Note: the PDK is modified. The flow below ran on IHP SG13G2 with a modified .lib file, in which the cells' delays, pin capacitances and power were randomly rescaled. The results are therefore not those of the original IHP SG13G2. The other PDK files (.lef, .gds, wire RC) are unchanged.

### config.mk
export PLATFORM = ihp-sg13g2
export DESIGN_NAME = collision_mixer
export DESIGN_NICKNAME = d
export VERILOG_FILES = /design/src/rtl/collision_mixer_pkg.sv /design/src/rtl/bcd_counter4.sv /design/src/rtl/collision_mixer.sv
export SDC_FILE = /design/constraint.sdc
export NUM_CORES = 1
export LEC_CHECK = 0
export BUFFER_PORTS_ARGS = -buffer_cell sg13g2_buf_2
export CORE_UTILIZATION = 48
export CTS_CLUSTER_SIZE = 4
export DETAILED_ROUTE_END_ITERATION = 8
export HOLD_SLACK_MARGIN = 0.03
export LIB_FILES = /design/modified/sg13g2_stdcell_typ_1p20V_25C.lib
export PLACE_DENSITY = 0.83
export SLEW_MARGIN = 10
export SYNTH_ARGS = -nofsm -noshare
export SYNTH_HDL_FRONTEND = slang
export SYNTH_SLANG_ARGS = --single-unit
### constraint.sdc
create_clock -name clock -period 0.9 [get_ports clock]
set_input_delay 0.09 -clock clock [delete_from_list [all_inputs] [get_ports clock]]
set_output_delay 0.09 -clock clock [all_outputs]
set_load 0.02 [all_outputs]
### src/rtl/collision_mixer_pkg.sv
// Shared definitions for the collision mixer slice: colour-word layout,
// hit-stretch FSM encoding, default timing parameters and the saturating
// 4-digit BCD increment used by the score counter.
package collision_mixer_pkg;

  // Colour word is {rgb[23:0], valid}
  localparam int COLOR_W   = 25;
  localparam int VALID_BIT = 0;

  localparam int DEFAULT_V_ACTIVE    = 1080;
  localparam int DEFAULT_HIT_STRETCH = 8;

  typedef enum logic [0:0] {
    ST_IDLE    = 1'b0,
    ST_STRETCH = 1'b1
  } hit_state_e;

  // Next value of a 4-digit BCD number; holds at 9999 instead of wrapping.
  function automatic logic [15:0] bcd_inc_sat(input logic [15:0] value);
    logic [15:0] result;
    logic        carry;
    result = value;
    carry  = 1'b1;
    if (value == 16'h9999) begin
      result = value;
    end else begin
      for (int d = 0; d < 4; d++) begin
        if (carry) begin
          if (result[4*d +: 4] == 4'd9) begin
            result[4*d +: 4] = 4'd0;
            carry            = 1'b1;
          end else begin
            result[4*d +: 4] = result[4*d +: 4] + 4'd1;
            carry            = 1'b0;
          end
        end else begin
          carry = 1'b0;
        end
      end
    end
    return result;
  endfunction

endpackage

### src/rtl/bcd_counter4.sv
// 4-digit saturating BCD counter.
// Ports:
//   clock    - system clock
//   reset    - synchronous active-high reset, clears count to 0000
//   inc_i    - increment by one BCD step this clock
//   count_o  - current count, 4 BCD digits
module bcd_counter4
  import collision_mixer_pkg::*;
(
  input  logic        clock,
  input  logic        reset,
  input  logic        inc_i,
  output logic [15:0] count_o
);

  logic [15:0] count_q;
  logic [15:0] count_d;

  // Next count: step on request, otherwise hold
  always_comb begin
    count_d = count_q;
    if (inc_i) begin
      count_d = bcd_inc_sat(count_q);
    end else begin
      count_d = count_q;
    end
  end

  // Count register
  always_ff @(posedge clock) begin
    if (reset) begin
      count_q <= 16'h0000;
    end else begin
      count_q <= count_d;
    end
  end

  assign count_o = count_q;

endmodule

### src/rtl/collision_mixer.sv
// Sprite compositor and collision detector.
// Composites ship > bullet > enemy > background into a registered pixel,
// detects bullet/enemy and ship/enemy overlap on visible pixels, stretches
// the bullet-removal request to HIT_STRETCH clocks, keeps a BCD score and a
// sticky ship-destroyed flag, and flags vertical blanking as the update window.
// Ports:
//   clock, reset         - system clock, synchronous active-high reset
//   display_col/row      - current pixel position
//   display_enable       - active-video qualifier
//   bullet/enemy/ship_color - {rgb, valid} sprite layers
//   bg_color             - background rgb
//   pixel_out            - composited rgb, 1 clock latency
//   hit                  - bullet-removal request, HIT_STRETCH clocks wide
//   enemy_hit, ship_hit  - single-clock event pulses
//   ship_dead            - sticky ship-destroyed flag
//   score                - 4-digit BCD score
//   calc                 - high during vertical blanking
module collision_mixer
  import collision_mixer_pkg::*;
#(
  parameter int V_ACTIVE    = DEFAULT_V_ACTIVE,
  parameter int HIT_STRETCH = DEFAULT_HIT_STRETCH
) (
  input  logic               clock,
  input  logic               reset,
  input  logic [11:0]        display_col,
  input  logic [10:0]        display_row,
  input  logic               display_enable,
  input  logic [COLOR_W-1:0] bullet_color,
  input  logic [COLOR_W-1:0] enemy_color,
  input  logic [COLOR_W-1:0] ship_color,
  input  logic [23:0]        bg_color,
  output logic [23:0]        pixel_out,
  output logic               hit,
  output logic               enemy_hit,
  output logic               ship_hit,
  output logic               ship_dead,
  output logic [15:0]        score,
  output logic               calc
);

  localparam int               CNT_W    = (HIT_STRETCH > 1) ? $clog2(HIT_STRETCH) : 1;
  localparam logic [CNT_W-1:0] CNT_LOAD = CNT_W'(HIT_STRETCH - 1);
  localparam logic [CNT_W-1:0] CNT_ONE  = CNT_W'(1);
  localparam logic [CNT_W-1:0] CNT_ZERO = CNT_W'(0);
  localparam logic [10:0]      V_ROW    = 11'(V_ACTIVE);

  hit_state_e       state_q, state_d;
  logic [CNT_W-1:0] cnt_q, cnt_d;

  logic [23:0] pixel_q, pixel_d;
  logic        hit_q, hit_d;
  logic        enemy_hit_q, enemy_hit_d;
  logic        ship_hit_q, ship_hit_d;
  logic        ship_dead_q, ship_dead_d;
  logic        calc_q, calc_d;
  logic        score_en_s;

  logic blank_s, eval_s, bullet_coll_s, ship_coll_s, start_s;

  // Column does not affect compositing; sprite stages already resolved position
  logic unused_col_s;
  assign unused_col_s = ^display_col;

  assign blank_s       = (display_row >= V_ROW);
  assign eval_s        = display_enable & ~blank_s;
  assign bullet_coll_s = eval_s & bullet_color[VALID_BIT] & enemy_color[VALID_BIT];
  assign ship_coll_s   = eval_s & ship_color[VALID_BIT] & enemy_color[VALID_BIT];

  // FSM state and stretch counter registers
  always_ff @(posedge clock) begin
    if (reset) begin
      state_q <= ST_IDLE;
      cnt_q   <= CNT_ZERO;
    end else begin
      state_q <= state_d;
      cnt_q   <= cnt_d;
    end
  end

  // Next state: blanking forces IDLE so hit drops as calc rises
  always_comb begin
    state_d = state_q;
    cnt_d   = cnt_q;
    if (blank_s) begin
      state_d = ST_IDLE;
      cnt_d   = CNT_ZERO;
    end else begin
      case (state_q)
        ST_IDLE: begin
          if (bullet_coll_s) begin
            state_d = ST_STRETCH;
            cnt_d   = CNT_LOAD;
          end else begin
            state_d = ST_IDLE;
          end
        end
        ST_STRETCH: begin
          if (cnt_q == CNT_ZERO) begin
            state_d = ST_IDLE;
          end else begin
            cnt_d = cnt_q - CNT_ONE;
          end
        end
        default: begin
          state_d = ST_IDLE;
          cnt_d   = CNT_ZERO;
        end
      endcase
    end
  end

  // Output decode; a bullet collision scores only with a live ship that
  // is not being hit on the same pixel
  always_comb begin
    start_s     = (state_q == ST_IDLE) & bullet_coll_s;
    hit_d       = (state_d == ST_STRETCH);
    score_en_s  = start_s & ~ship_dead_q & ~ship_coll_s;
    enemy_hit_d = score_en_s;
    ship_hit_d  = ship_coll_s & ~ship_dead_q;
    ship_dead_d = ship_dead_q | ship_coll_s;
    calc_d      = blank_s;
    if (!eval_s) begin
      pixel_d = 24'h000000;
    end else if (ship_color[VALID_BIT]) begin
      pixel_d = ship_color[COLOR_W-1:1];
    end else if (bullet_color[VALID_BIT]) begin
      pixel_d = bullet_color[COLOR_W-1:1];
    end else if (enemy_color[VALID_BIT]) begin
      pixel_d = enemy_color[COLOR_W-1:1];
    end else begin
      pixel_d = bg_color;
    end
  end

  // Registered outputs
  always_ff @(posedge clock) begin
    if (reset) begin
      pixel_q     <= 24'h000000;
      hit_q       <= 1'b0;
      enemy_hit_q <= 1'b0;
      ship_hit_q  <= 1'b0;
      ship_dead_q <= 1'b0;
      calc_q      <= 1'b0;
    end else begin
      pixel_q     <= pixel_d;
      hit_q       <= hit_d;
      enemy_hit_q <= enemy_hit_d;
      ship_hit_q  <= ship_hit_d;
      ship_dead_q <= ship_dead_d;
      calc_q      <= calc_d;
    end
  end

  bcd_counter4 u_score (
    .clock   (clock),
    .reset   (reset),
    .inc_i   (score_en_s),
    .count_o (score)
  );

  assign pixel_out = pixel_q;
  assign hit       = hit_q;
  assign enemy_hit = enemy_hit_q;
  assign ship_hit  = ship_hit_q;
  assign ship_dead = ship_dead_q;
  assign calc      = calc_q;

endmodule

### ihp-sg13g2_excerpts/config.mk
# Excerpt of ihp-sg13g2/config.mk
# The design's config.mk overrides what is set with ?=.
export DONT_USE_CELLS += \
sg13g2_lgcp_1 \
sg13g2_sighold \
sg13g2_slgcp_1 \
sg13g2_dfrbp_2
export MIN_ROUTING_LAYER    ?= Metal2
export MAX_ROUTING_LAYER    ?= Metal5
### ihp-sg13g2_excerpts/tech.lef
# Excerpt of ihp-sg13g2/lef/sg13g2_tech.lef
LAYER Metal2
  TYPE ROUTING ;
  DIRECTION VERTICAL ;
  PITCH 0.48 ;
  WIDTH 0.20 ;
END Metal2
LAYER Metal3
  TYPE ROUTING ;
  DIRECTION HORIZONTAL ;
  PITCH 0.42 ;
  WIDTH 0.20 ;
END Metal3
LAYER Metal4
  TYPE ROUTING ;
  DIRECTION VERTICAL ;
  PITCH 0.48 ;
  WIDTH 0.20 ;
END Metal4
LAYER Metal5
  TYPE ROUTING ;
  DIRECTION HORIZONTAL ;
  PITCH 0.42 ;
  WIDTH 0.20 ;
END Metal5
# Excerpt of ihp-sg13g2/lef/sg13g2_stdcell.lef
SITE CoreSite
  CLASS CORE ;
  SIZE 0.48 BY 3.78 ;
END CoreSite
### ihp-sg13g2_excerpts/setRC.tcl
# Excerpt of ihp-sg13g2/setRC.tcl
# kohm/um and pF/um, for estimates until the routed wires are extracted.
set_layer_rc -layer Metal2 -resistance 2.53519E-03 -capacitance 1.69121E-04
set_layer_rc -layer Metal3 -resistance 1.54329E-03 -capacitance 1.82832E-04
set_layer_rc -layer Metal4 -resistance 6.31424E-04 -capacitance 1.66454E-04
set_layer_rc -layer Metal5 -resistance 6.84051E-04 -capacitance 8.57431E-05
set_wire_rc -signal -resistance 2.07259E-03 -capacitance 1.73072E-04
set_wire_rc -clock -resistance 2.48603E-03 -capacitance 1.44812E-04
### ihp-sg13g2_excerpts/modified/cells.lib
/* Modified .lib (not the original IHP SG13G2 values) */
/* Excerpt of the modified library that the flow read. Cells: for some kinds of gate, the type with
   the most instances after synthesis of the first run. Some cells of the worst setup path after
   synthesis of the first run are included. Some of that path's arcs have their delay table, with
   only the index points near the path's slews and loads. The other tables are samples, cut to their
   first index points. Everything else is left out. */
/* /design/modified/sg13g2_stdcell_typ_1p20V_25C.lib (modified) */
library (sg13g2_stdcell_typ_1p20V_25C) {
  delay_model : table_lookup;
  capacitive_load_unit (1,pf);
  leakage_power_unit : "1pW";
  time_unit : "1ns";
  voltage_unit : "1V";
  nom_voltage : 1.2;
  power_lut_template (POWER_7x7ds1) {
    variable_1 : input_transition_time;
    variable_2 : total_output_net_capacitance;
  }
  lu_table_template (TIMING_DELAY_7x7ds1) {
    variable_1 : input_net_transition;
    variable_2 : total_output_net_capacitance;
  }
  power_lut_template (passive_POWER_7x1ds1) {
    variable_1 : input_transition_time;
  }
  cell (sg13g2_a21oi_1) {
    area : 9.072;
    cell_leakage_power : 67.5414;
    pin (Y) {
      direction : "output";
      function : "!((A1*A2)+B1)";
      max_capacitance : 0.3;
    }
    pin (A1) {
      direction : "input";
      capacitance : 0.00286322;
    }
    pin (A2) {
      direction : "input";
      capacitance : 0.00289702;
    }
    pin (B1) {
      direction : "input";
      capacitance : 0.00273438;
    }
  }
  cell (sg13g2_a21oi_2) {
    area : 14.5152;
    pin (Y) {
      direction : "output";
      function : "!((A1*A2)+B1)";
      max_capacitance : 0.6;
      timing () {
        related_pin : "A1";
        timing_sense : negative_unate;
        timing_type : combinational;
        cell_fall (TIMING_DELAY_7x7ds1) {
          index_1 ("0.0186, 0.0966");
          index_2 ("0.001, 0.0468, 0.078");
          values ( \
            "0.0335679, 0.124275, 0.183977", \
            "0.0592632, 0.163364, 0.223495" \
          );
        }
      }
    }
    pin (A1) {
      direction : "input";
      capacitance : 0.00552239;
    }
    pin (A2) {
      direction : "input";
      capacitance : 0.00577627;
    }
    pin (B1) {
      direction : "input";
      capacitance : 0.0053581;
    }
  }
  cell (sg13g2_and4_1) {
    area : 14.5152;
    cell_leakage_power : 130.642;
    pin (X) {
      direction : "output";
      function : "(A*B*C*D)";
      max_capacitance : 0.3;
      timing () {
        related_pin : "A";
        timing_sense : positive_unate;
        timing_type : combinational;
        cell_rise (TIMING_DELAY_7x7ds1) {
          index_1 ("0.0186, 0.0966, 0.174");
          index_2 ("0.001, 0.0234");
          values ( \
            "0.0830616, 0.143555", \
            "0.105018, 0.166011", \
            "0.12295, 0.184613" \
          );
        }
      }
    }
    pin (A) {
      direction : "input";
      capacitance : 0.00229868;
    }
    pin (B) {
      direction : "input";
      capacitance : 0.00242092;
    }
    pin (C) {
      direction : "input";
      capacitance : 0.00241645;
    }
    pin (D) {
      direction : "input";
      capacitance : 0.00242418;
    }
  }
  cell (sg13g2_buf_1) {
    area : 7.2576;
    cell_leakage_power : 69.4997;
    pin (X) {
      direction : "output";
      function : "A";
      max_capacitance : 0.3;
    }
    pin (A) {
      direction : "input";
      capacitance : 0.00187861;
    }
  }
  cell (sg13g2_buf_16) {
    area : 45.36;
    pin (X) {
      direction : "output";
      function : "A";
      max_capacitance : 4.8;
      timing () {
        related_pin : "A";
        timing_sense : positive_unate;
        timing_type : combinational;
        cell_rise (TIMING_DELAY_7x7ds1) {
          index_1 ("0.0966, 0.174");
          index_2 ("0.001, 0.3744");
          values ( \
            "0.046805, 0.084388", \
            "0.059013, 0.097604" \
          );
        }
      }
    }
    pin (A) {
      direction : "input";
      capacitance : 0.0141514;
    }
  }
  cell (sg13g2_dfrbpq_1) {
    area : 48.9888;
    cell_leakage_power : 306.31;
    pin (Q) {
      direction : "output";
      function : "IQ";
      max_capacitance : 0.3;
      timing () {
        related_pin : "CLK";
        timing_sense : non_unate;
        timing_type : rising_edge;
        cell_rise (TIMING_DELAY_7x7ds1) {
          index_1 ("0.0186, 0.0966");
          index_2 ("0.0234, 0.039");
          values ( \
            "0.148443, 0.177464", \
            "0.174, 0.2031" \
          );
        }
      }
    }
    pin (CLK) {
      direction : "input";
      capacitance : 0.00279738;
      internal_power () {
        rise_power (passive_POWER_7x1ds1) {
          index_1 ("0.0186, 0.0966");
          values ( \
            "0.0117096, 0.0113001" \
          );
        }
      }
    }
    pin (D) {
      direction : "input";
      capacitance : 0.00143382;
    }
    pin (RESET_B) {
      direction : "input";
      capacitance : 0.00513753;
    }
    ff (IQ,IQN) {
      clear : "RESET_B'";
      clocked_on : "CLK";
      next_state : "D";
    }
  }
  cell (sg13g2_inv_1) {
    area : 5.4432;
    cell_leakage_power : 64.2633;
    pin (Y) {
      direction : "output";
      function : "!(A)";
      max_capacitance : 0.3;
      timing () {
        related_pin : "A";
        timing_sense : negative_unate;
        timing_type : combinational;
        cell_rise (TIMING_DELAY_7x7ds1) {
          index_1 ("0.0186, 0.0966, 0.174");
          index_2 ("0.001, 0.0234");
          values ( \
            "0.0164518, 0.0679175", \
            "0.0318667, 0.101903", \
            "0.0395674, 0.128824" \
          );
        }
      }
    }
    pin (A) {
      direction : "input";
      capacitance : 0.00240866;
    }
  }
  cell (sg13g2_mux2_1) {
    area : 18.144;
    cell_leakage_power : 238.949;
    pin (X) {
      direction : "output";
      function : "(!S*A0)+(S*A1)";
      max_capacitance : 0.3;
      timing () {
        related_pin : "A0";
        timing_sense : positive_unate;
        timing_type : combinational;
        cell_rise (TIMING_DELAY_7x7ds1) {
          index_1 ("0.0186, 0.0966");
          index_2 ("0.001, 0.0234, 0.039");
          values ( \
            "0.0474351, 0.0898365, 0.116489", \
            "0.068758, 0.111359, 0.138069" \
          );
        }
      }
      internal_power () {
        related_pin : "S";
        rise_power (POWER_7x7ds1) {
          index_1 ("0.0186, 0.0966");
          index_2 ("0.001, 0.0234");
          values ( \
            "0.0056276, 0.00586357", \
            "0.00557097, 0.00579497" \
          );
        }
      }
    }
    pin (A0) {
      direction : "input";
      capacitance : 0.00241908;
    }
    pin (A1) {
      direction : "input";
      capacitance : 0.00250961;
    }
    pin (S) {
      direction : "input";
      capacitance : 0.00439377;
    }
  }
  cell (sg13g2_nand2_1) {
    area : 7.2576;
    cell_leakage_power : 72.3086;
    pin (Y) {
      direction : "output";
      function : "!(A*B)";
      max_capacitance : 0.3;
    }
    pin (A) {
      direction : "input";
      capacitance : 0.0034054;
    }
    pin (B) {
      direction : "input";
      capacitance : 0.00351418;
    }
  }
  cell (sg13g2_nand4_1) {
    area : 10.8864;
    pin (Y) {
      direction : "output";
      function : "!(A*B*C*D)";
      max_capacitance : 0.3;
      timing () {
        related_pin : "B";
        timing_sense : negative_unate;
        timing_type : combinational;
        cell_fall (TIMING_DELAY_7x7ds1) {
          index_1 ("0.0186, 0.0966, 0.174");
          index_2 ("0.001, 0.0234");
          values ( \
            "0.0455828, 0.159487", \
            "0.0621469, 0.179984", \
            "0.073943, 0.199421" \
          );
        }
      }
    }
    pin (A) {
      direction : "input";
      capacitance : 0.00338782;
    }
    pin (B) {
      direction : "input";
      capacitance : 0.0035522;
    }
    pin (C) {
      direction : "input";
      capacitance : 0.0035743;
    }
    pin (D) {
      direction : "input";
      capacitance : 0.00353922;
    }
  }
  cell (sg13g2_nor2_1) {
    area : 7.2576;
    cell_leakage_power : 101.996;
    pin (Y) {
      direction : "output";
      function : "!(A+B)";
      max_capacitance : 0.3;
      internal_power () {
        related_pin : "B";
        rise_power (POWER_7x7ds1) {
          index_1 ("0.0186, 0.0966, 0.174");
          index_2 ("0.001, 0.0234");
          values ( \
            "0.0015888, 0.00188597", \
            "0.00152947, 0.00170581", \
            "0.00163907, 0.00169008" \
          );
        }
      }
    }
    pin (A) {
      direction : "input";
      capacitance : 0.00294946;
    }
    pin (B) {
      direction : "input";
      capacitance : 0.00283149;
    }
  }
  cell (sg13g2_nor2b_2) {
    area : 12.7008;
    pin (Y) {
      direction : "output";
      function : "!(A+!B_N)";
      max_capacitance : 0.6;
      timing () {
        related_pin : "B_N";
        timing_sense : positive_unate;
        timing_type : combinational;
        cell_rise (TIMING_DELAY_7x7ds1) {
          index_1 ("0.0186, 0.0966");
          index_2 ("0.001, 0.0468");
          values ( \
            "0.0408498, 0.111271", \
            "0.0606237, 0.131106" \
          );
        }
      }
    }
    pin (A) {
      direction : "input";
      capacitance : 0.0055015;
    }
    pin (B_N) {
      direction : "input";
      capacitance : 0.00260006;
    }
  }
  cell (sg13g2_o21ai_1) {
    area : 9.072;
    cell_leakage_power : 106.378;
    pin (Y) {
      direction : "output";
      function : "!((A1+A2)*B1)";
      max_capacitance : 0.3;
      timing () {
        related_pin : "A1";
        timing_sense : negative_unate;
        timing_type : combinational;
        cell_rise (TIMING_DELAY_7x7ds1) {
          index_1 ("0.0186, 0.0966, 0.174");
          index_2 ("0.001, 0.0234");
          values ( \
            "0.0481259, 0.161011", \
            "0.0686508, 0.184343", \
            "0.0819965, 0.204311" \
          );
        }
      }
    }
    pin (A1) {
      direction : "input";
      capacitance : 0.00293325;
    }
    pin (A2) {
      direction : "input";
      capacitance : 0.00290632;
    }
    pin (B1) {
      direction : "input";
      capacitance : 0.00279238;
    }
  }
  cell (sg13g2_or2_1) {
    area : 9.072;
    cell_leakage_power : 127.533;
    pin (X) {
      direction : "output";
      function : "(A+B)";
      max_capacitance : 0.3;
      timing () {
        related_pin : "A";
        timing_sense : positive_unate;
        timing_type : combinational;
        cell_rise (TIMING_DELAY_7x7ds1) {
          index_1 ("0.0186, 0.0966");
          index_2 ("0.001, 0.0234, 0.039");
          values ( \
            "0.0349474, 0.0758514, 0.10278", \
            "0.0579888, 0.0992174, 0.126179" \
          );
        }
      }
    }
    pin (A) {
      direction : "input";
      capacitance : 0.0025675;
    }
    pin (B) {
      direction : "input";
      capacitance : 0.002389;
    }
  }
  cell (sg13g2_tiehi) {
    area : 7.2576;
    cell_leakage_power : 55.1628;
    pin (L_HI) {
      direction : "output";
      function : "1";
    }
  }
  cell (sg13g2_xnor2_1) {
    area : 14.5152;
    cell_leakage_power : 132.442;
    pin (Y) {
      direction : "output";
      function : "!(A^B)";
      max_capacitance : 0.3;
      timing () {
        related_pin : "A";
        timing_sense : non_unate;
        timing_type : combinational;
        cell_rise (TIMING_DELAY_7x7ds1) {
          index_1 ("0.0186, 0.0966, 0.174");
          index_2 ("0.001, 0.0234");
          values ( \
            "0.027742, 0.0950716", \
            "0.0417883, 0.111477", \
            "0.0505141, 0.125647" \
          );
        }
      }
    }
    pin (A) {
      direction : "input";
      capacitance : 0.00500339;
    }
    pin (B) {
      direction : "input";
      capacitance : 0.0045286;
    }
  }
}
# results with the modified .lib
Cells and area after synthesis of the first run, for the excerpt's cell types
instances and area
  cell                           number  total area (um^2)
  nor2_1                         62      450.0
  dfrbpq_1                       48      2,351.5
  a21oi_1                        36      326.6
  mux2_1                         28      508.0
  buf_1                          22      159.7
  inv_1                          13      70.8
  nand2_1                        11      79.8
  nand4_1                        4       43.5
  and4_1                         3       43.5
  xnor2_1                        3       43.5
  o21ai_1                        3       27.2
  a21oi_2                        2       29.0
  nor2b_2                        2       25.4
  or2_1                          2       18.1
  buf_16                         1       45.4
  tiehi                          1       7.3
  types not in the excerpt (16)  108     1,075.9
  all cells                      349     5,305.3

Cell delays on the worst setup path before layout of the first run
No wires, ideal clock.

launch
  path kind = register to register
  launch clock arrival = 0.0000 ns

arcs
  cell      pins      edges         input slew (ns)  output load (pF)  arc delay (ns)  output arrival (ns)
  dfrbpq_1  CLK -> Q  rise -> rise  0.0000           0.0344            0.1628          0.1628
  buf_16    A -> X    rise -> rise  0.0986           0.0260            0.0496          0.2124
  nor2b_2   B_N -> Y  rise -> rise  0.0121           0.0134            0.0584          0.2708
  nand4_1   B -> Y    rise -> fall  0.0428           0.0198            0.1474          0.4182
  nor4_2    C -> Y    fall -> rise  0.1583           0.0186            0.1231          0.5414
  a21o_2    A2 -> X   rise -> rise  0.1163           0.0055            0.1286          0.6700
  a21oi_2   A1 -> Y   rise -> fall  0.0293           0.0014            0.0380          0.7080

end of the path
  arrival time = 0.7080 ns
  required time = 0.8188 ns
  path slack = 0.1108 ns

# results with the modified .lib
==> results of run 1 <==
[registers in the layout (all words and copies together), names as in the netlist]
| register | flops |
|---|---|
| calc | 1 |
| ship_hit | 1 |
| ship_dead | 1 |
| hit | 1 |
| cnt_q | 3 |
| enemy_hit | 1 |
| pixel_out | 24 |
| u_score.count_o | 16 |
[logic make-up (layout without fill, tap and decap cells)]
| kind of cell | Yosys count | after routing | synth area share |
|---|---|---|---|
| flops | 48 | 48 | 0.443 |
| xor+xnor | 4 | 4 | 0.0109 |
| other cells | 1 | 48 | 0.00137 |
| mux | 28 | 28 | 0.0958 |
| compound gates | 49 | 49 | 0.0927 |
| buf+inv | 37 | 217 | 0.0537 |
| simple gates | 182 | 182 | 0.302 |
[worst max path at each step]
stage / startpoint / endpoint / depth (start not counted)
after global routing: hit / u_score.count_o[3] / 7
after global placement: bullet_color[0] / u_score.count_o[3] / 7
after floorplan: u_score.count_o[0] / u_score.count_o[11] / 6
after CTS: hit / u_score.count_o[3] / 6
final: hit / u_score.count_o[3] / 7
after detailed placement: hit / u_score.count_o[3] / 6
[critical path: stages, from the launching register on]
cell             delay, ns
sg13g2_dfrbpq_1       0.16
sg13g2_nor2b_1        0.08
sg13g2_nand4_1        0.13
sg13g2_a221oi_1       0.10
sg13g2_buf_2          0.06
sg13g2_buf_1          0.05
sg13g2_a21o_1         0.10
sg13g2_nand3b_1       0.06
[placed cells by master (no fill, tap or decap), types with 9 or more instances in the layout]
master           instances
sg13g2_inv_1            13
sg13g2_buf_4             9
sg13g2_tiehi            48
sg13g2_nor4_1           10
sg13g2_buf_1            39
sg13g2_nand3_1          10
sg13g2_nand2_1          11
sg13g2_mux2_1           28
sg13g2_dfrbpq_1         48
sg13g2_buf_2           156
sg13g2_nor2b_1          35
sg13g2_a21oi_1          36
sg13g2_nor3_1           31
sg13g2_nor2_1           62
[stage by stage]
step,utilization,cells
after floorplan,-,396
final,0.680,576
after global routing,0.680,576
after detailed placement,0.665,564
after CTS,0.678,573
after global placement,0.665,564
[what timing repair did]
action,4_1_cts,5_1_grt
resized for setup,0,0
setup buffers,0,3
endpoints found under the setup margin,0,4
[cell type report]
class / instances / area, um^2 / share of cell area
Sequential cell: 48 / 2350 / 0.324
Inverter: 13 / 70.8 / 0.00975
Multi-Input combinational cell: 263 / 2660 / 0.367
Tie cell: 48 / 348 / 0.0480
Timing Repair Buffer: 195 / 1700 / 0.234
Clock buffer: 9 / 131 / 0.0180
[report_power, final]
group          internal (W)  switching (W)  total [W]
clock              0.000289       0.000437   0.000726
combinational      0.000213       0.000258   0.000471
sequential          0.00312     0.00000821    0.00313
total               0.00363       0.000703    0.00433
[per-layer routing]
metal	vias to the layer above	global-route usage	routed length, um
Metal4	0	0.00333	725
Metal3	95	0.126	5310
Metal5	-	0	0
Metal1	1636	-	-
Metal2	1280	0.262	7560
==> summary by stage, run 1 <==
Status
The run finished with clean final reports.

Synthesis
The total of warnings raised by yosys is 1. The count of mapped cells out of synthesis is 349. The leading area contributor after synthesis is sg13g2_dfrbpq_1. Summing every instance area after synthesis gives between 5000 and 6000 um^2. Ranked by instance count, the synthesized netlist is headed by sg13g2_nor2_1 (62), sg13g2_dfrbpq_1 (48), sg13g2_a21oi_1 (36), sg13g2_nor2b_1 (35), sg13g2_nor3_1 (31).

In the post-synthesis netlist, the biggest area contributors are sg13g2_dfrbpq_1 (44%), sg13g2_mux2_1 (9.6%), sg13g2_nor2_1 (8.5%). The share of the synthesized area in the top cell type is 0.443. For this run, the leading register cell type out of synthesis is sg13g2_dfrbpq_1.

Of the synthesized area, sequential elements account for 0.443. Among all cell types in the netlist, the one instantiated most often is sg13g2_nor2_1. In this run, distinct cell masters in the synthesized netlist total 32. The register bit total from synthesis is between 40 and 50. The average instance in the mapped netlist occupies 15.2 um^2.

Clock tree
The total number of H-tree levels is 3. The number of buffers added to fix hold violations after cts is 0. The CTS tree is built. CTS saw 48 sinks. The cell sitting at the root of the clock tree is a sg13g2_buf_4. After clock tree synthesis, the clock-pin slew on the worst setup and hold paths is 0.02 ns. The worst-case clock buffer depth is 2. The clock buffer count from CTS is 9.

The source-to-sink clock delay at the later pin of the worst-skew pair is 0.10 ns.

Timing
The final-report max-slew violation count was 0. The total negative slack for setup checks is 0 ns. The slack of the critical path is 0.0793 ns. The worst pin sits at a relative slew slack of 0.932. The total of endpoints with negative setup slack in the final report is 0.

Setup repair after global routing left no endpoint under its margin. The post-route clock skew is 0.00306 ns. Hold is met by 0.0823 ns.

The number of max-fanout violations in the final report came to 0. For the finished layout, the period the worst path requires is ~0.8 ns. At the pin with the least slew margin, the transition time is 0.171 ns. Static timing analysis puts the maximum clock frequency at between 1000 and 1500 MHz. Dividing the final minimum period by the clock period gives 0.912. The number of hold-slack violations in the final timing report was 0.

Die
The count of inserted tapcells is 0. 170 I/O pins were placed. The number of standard-cell rows in the floorplan is 27. The starting utilization of the core area is 0.497. The overall die area is 19600 um^2. The chip height is 140 um.

The die span in x is 140 um. The floorplan core area is ~11000 um^2.

Worst setup path
The worst register-to-register path begins at hit. Measured in cells, the most critical reg-to-reg path has a length of 7. By startpoint and endpoint, the worst setup path is classified as register to register. In this run the worst path has a maximum fanout of 8.

The endpoint of the most critical register-to-register path is u_score.count_o[3]. The arrival time at the worst endpoint is between 0.8 and 0.9 ns. The kind of end point of the critical path is a register. The worst setup path is launched from a register. The required time at the endpoint of the critical path is approximately 0.92 ns. Across all register-to-register paths, the minimum setup slack is 0.08 ns.

Global routing
The maximum number of pins on one net before global-route repair is 9. The first-pass GRT wire length is just over 20000 um. The via count of the first global-routing pass is 2846. Across every metal layer, demand over resource in global routing totals 0.0936. The total global routing overflow is 0. The number of antenna violations at the first check in global routing came to 0.

Route
The mean number of vias per cell is 5.23. The number of DRC markers in iteration 0 is 208. The number of detailed-route iterations in the first pass is 4. The detailed router placed approximately 3.0k vias in this run. In the routed design, unresolved DRC markers number 0. The count of nets left with antenna violations once routing finished came out at 0. The routed design has 13600 um of wire. Dividing the detail-routed wire length by the instance count gives 23.6 um.

Final layout
The number of nets at the end of the flow is about 700. After routing the design area is a little over 7000 um^2. After filler insertion, the fill cell instance count of the layout stands at 575. The area growth from synthesis to layout is 36.9%. Of the cells placed in the final design, the portion with a size suffix greater than 1 is 0.302. The number of antenna repair diodes is 0.

Power
The worst-case IR drop observed on VDD is 9290 uV. The reported leakage power is ~220 nW. Overall power consumption after layout is estimated at around 0.0043 W. Dividing total power by cell area gives a power density of 596 nW/um^2.

Place
The HPWL reported at the end of detailed placement is 11800 um. The count of buffers added on input and output ports is 154. The worst slack after detailed placement is 0.0281 ns. The area after detailed placement is 7110 um^2.

Routability-driven placement finished with a final weighted congestion of 0.502.

Job
Across the run, the number of max-cap violations was 0.

Hold path
The hold-critical path endpoint is u_score.count_o[11]. In this run the worst hold path is classified as primary input to register. The worst hold path was traced through 2 stages. The worst min-delay path startpoint is reset.
(Power assumes the default switching activity.)
==> run 2, diff against run 1 <==
Settings changed: CORE_MARGIN from default to 24.
# results with the modified .lib
==> summary by stage, run 2 (synthesized netlist as in run 1, its figures left out) <==
Timing
Unrepaired setup endpoints after global routing: no (unchanged). The number of hold-slack violations in the final timing report is 0 (unchanged). The achievable clock frequency is 1280 MHz (was 1220 MHz).

The slack of the critical path was 0.116 ns (was 0.0793 ns). The total negative slack for setup checks is 0 ns (unchanged). The clock period minus final worst setup slack is 0.784 ns (was 0.821 ns). The normalized max-slew margin is 0.933 (was 0.932). The hold slack is 0.0861 ns (was 0.0823 ns). The post-route clock skew is 0.00560 ns (was 0.00306 ns). The number of max-fanout violations in the final report is 0 (unchanged). The transition time at the pin with the least slew margin is 0.167 ns (was 0.171 ns). The final-report max-slew violation count came to 0 (unchanged). The total of endpoints with negative setup slack in the final report is 0 (unchanged). The post-route clock period utilization is 0.871 (was 0.912).

Clock tree
The clock buffer count from CTS was 9 (unchanged). The worst-case clock buffer depth is 2 (unchanged). The CTS tree is built (unchanged).

The total number of H-tree levels is 3 (unchanged). The number of buffers added to fix hold violations after cts is 0 (unchanged). The total number of clock tree sinks came to 48 (unchanged).

The number of post-CTS setup repair buffers came to 0 (unchanged). The source-to-sink clock delay at the later pin of the worst-skew pair is 0.11 ns (was 0.10 ns). The master cell of the clock root buffer is sg13g2_buf_4 (unchanged).

The post-cts sizing count is 0 (unchanged). The clock-pin slew on the worst setup and hold paths is 0.03 ns (was 0.02 ns).

Final layout
Most used cells in the layout excluding fill and tap cells: sg13g2_buf_2 (156), sg13g2_nor2_1 (62), sg13g2_dfrbpq_1 (48), sg13g2_tiehi (48), sg13g2_a21oi_1 (36) (was sg13g2_buf_2 (156), sg13g2_nor2_1 (62), sg13g2_dfrbpq_1 (48), sg13g2_tiehi (48), sg13g2_buf_1 (39)). The layout overhead on the synthesized area is 36.0% (was 36.9%). The share of final-layout standard cells stronger than drive strength 1 is 0.305 (was 0.302).

The most frequent standard cell in the layout excluding fill and tap cells is sg13g2_buf_2 (unchanged). The number of nets at the end of the flow is 697 (was 703). The flip-flop count of the largest register after layout came to 24 (unchanged). The cell area after layout is 7220 um^2 (was 7260 um^2). The number of antenna repair diodes is 0 (unchanged).

Route
The wire length reported by the detailed router is 14400 um (was 13600 um). The number of remaining DRC errors is 0 (unchanged). The number of DRC markers in iteration 0 is 161 (was 208).

The length of routed Metal3 wiring is 5580 um (was 5310 um). The average detailed-routed wire length per instance is 25.3 um (was 23.6 um). The mean number of vias per cell is 5.37 (was 5.23). The final antenna-violating net count is 0 (unchanged). The number of detailed-route iterations in the first pass is 4 (unchanged).

The via count of the routed design is 3062 (was 3011). The Metal2 wire length is 8390 um (was 7560 um). The wire length on Metal4 is 445 um (was 725 um).

Die
The chip height is 153 um (was 140 um). The count of inserted tapcells is 0 (unchanged). The die span in x is 153 um (was 140 um).

The floorplan core area is 10700 um^2 (about the same). The overall die area is 23400 um^2 (was 19600 um^2). The total I/O pin count is 170 (unchanged). The number of standard-cell rows in the floorplan is 27 (unchanged). The starting utilization of the core area is 0.495 (was 0.497).

Power
The switching component of the power is 0.000700 W (was 0.000703 W). The part of the power in combinational logic is 0.109 (about the same). The maximum ir drop on the vdd rail is 6730 uV (was 9290 uV). The internal power summed over all cells is 0.00363 W (about the same).

The reported leakage power came to 224 nW (was 216 nW). The power per cell area was 599 nW/um^2 (was 596 nW/um^2). The proportion of total power due to net switching is 0.162 (about the same).

The proportion of power drawn by flip-flops and latches was 0.724 (was 0.723). The clock network fraction of design power came to 0.167 (was 0.168).

Worst setup path
The setup slack on the worst flop-to-flop path came to 0.12 ns (was 0.08 ns). The worst setup path endpoint is u_score.count_o[1] (was u_score.count_o[3]). The largest incremental delay on the critical path is 0.14 ns (was 0.16 ns). The slowest cell on the critical path is sg13g2_dfrbpq_1 (unchanged). The path depth of the worst reg2reg path is 6 (was 7).

The highest fanout seen on the critical path is 7 (was 8). The type of origin of the critical path is a register (unchanged). CP cell instances: nor2b_1 -> and4_1 -> a221oi_1 -> buf_1 -> a21o_1 -> a21oi_1 (was nor2b_1 -> nand4_1 -> a221oi_1 -> buf_2 -> buf_1 -> a21o_1 -> nand3b_1). The kind of end point of the critical path is a register (unchanged).

The required time at the endpoint of the critical path was 0.92 ns (about the same). The cell class contributing the biggest share of worst-path delay is simple AND/OR/NAND/NOR gates (unchanged). The arrival time at the worst endpoint came to 0.80 ns (was 0.84 ns).

The category of the most critical setup path was register to register (unchanged). The endpoint of the most critical register-to-register path is u_score.count_o[1] (was u_score.count_o[3]). The startpoint of the most critical setup path is u_score.count_o[8] (was hit).

The beginning of the worst register-to-register path is u_score.count_o[8] (was hit). The critical path depth is 6 (was 7). The sum of buffers and inverters on the critical path came to 1 (was 2).

Global routing
The maximum number of pins on one net before global-route repair is 9 (unchanged). The number of antenna violations at the first check in global routing is 0 (unchanged). The first-pass GRT wire length is 21900 um (was 20400 um). The via count of the first global-routing pass is 3088 (was 2846). The total global routing overflow is 0 (unchanged). The total global-route track usage is 0.0842 (was 0.0936).

Job
The count of maximum capacitance violations was 0 (unchanged).

Place
The count of input and output buffers is 154 (unchanged). The HPWL reported at the end of detailed placement is 12600 um (was 11800 um). The area after detailed placement is 7090 um^2 (was 7110 um^2). The worst slack after detailed placement is 0.0960 ns (was 0.0281 ns). The global placement routability congestion is 0.633 (was 0.502).

Status
Outcome: finished, final reports clean (unchanged).

Hold path
The path category of the worst min-delay check is primary input to register (unchanged).
==> run 2: cell count changes in the layout (fill, tap and decap cells not counted), sizes merged <==
cell  before  now
buf      204  198
==> run 2: area by class of cell <==
class                   count  area [um^2]
inverters                  13         70.8
flip-flops and latches     48         2350
clock buffers               9          131
multi-input cells         263         2660
repair buffers            189         1650
fillers                   559         3510
tie cells                  48          348
==> run 2: per-layer routing <==
metal   part of all wire  vias up  GRT usage
Metal1                 -     1623          -
Metal2              0.58     1346      0.235
Metal3              0.39       93      0.116
Metal4             0.031        0   0.000386
Metal5                 0        -          0
==> run 2: metrics by stage <==
stage                     total power, W  instances  utilization
final                            0.00433        570        0.673
after CTS                        0.00435        570        0.673
after global routing             0.00449        570        0.673
after floorplan                  0.00340        396            -
after detailed placement         0.00362        561        0.661
after global placement           0.00360        561        0.661
==> run 2: worst min path at each step <==
stage,endpoint,from,cells past startpoint,slack [ns]
after floorplan,pixel_out[22],ship_color[23],2,0.17
after global placement,ship_hit,ship_dead,1,0.17
after detailed placement,ship_hit,ship_dead,1,0.17
after CTS,u_score.count_o[5],reset,2,0.08
after global routing,u_score.count_o[5],reset,2,0.08
final,u_score.count_o[5],reset,2,0.09
==> run 2: power groups by stage <==
stage	clock network (W)	registers (W)	logic (W)
2_1_floorplan	0	0.00318	0.000224
3_3_place_gp	0	0.00315	0.000448
3_5_place_dp	0	0.00315	0.000465
4_1_cts	0.000750	0.00313	0.000466
5_1_grt	0.000825	0.00313	0.000531
6_report	0.000724	0.00313	0.000470
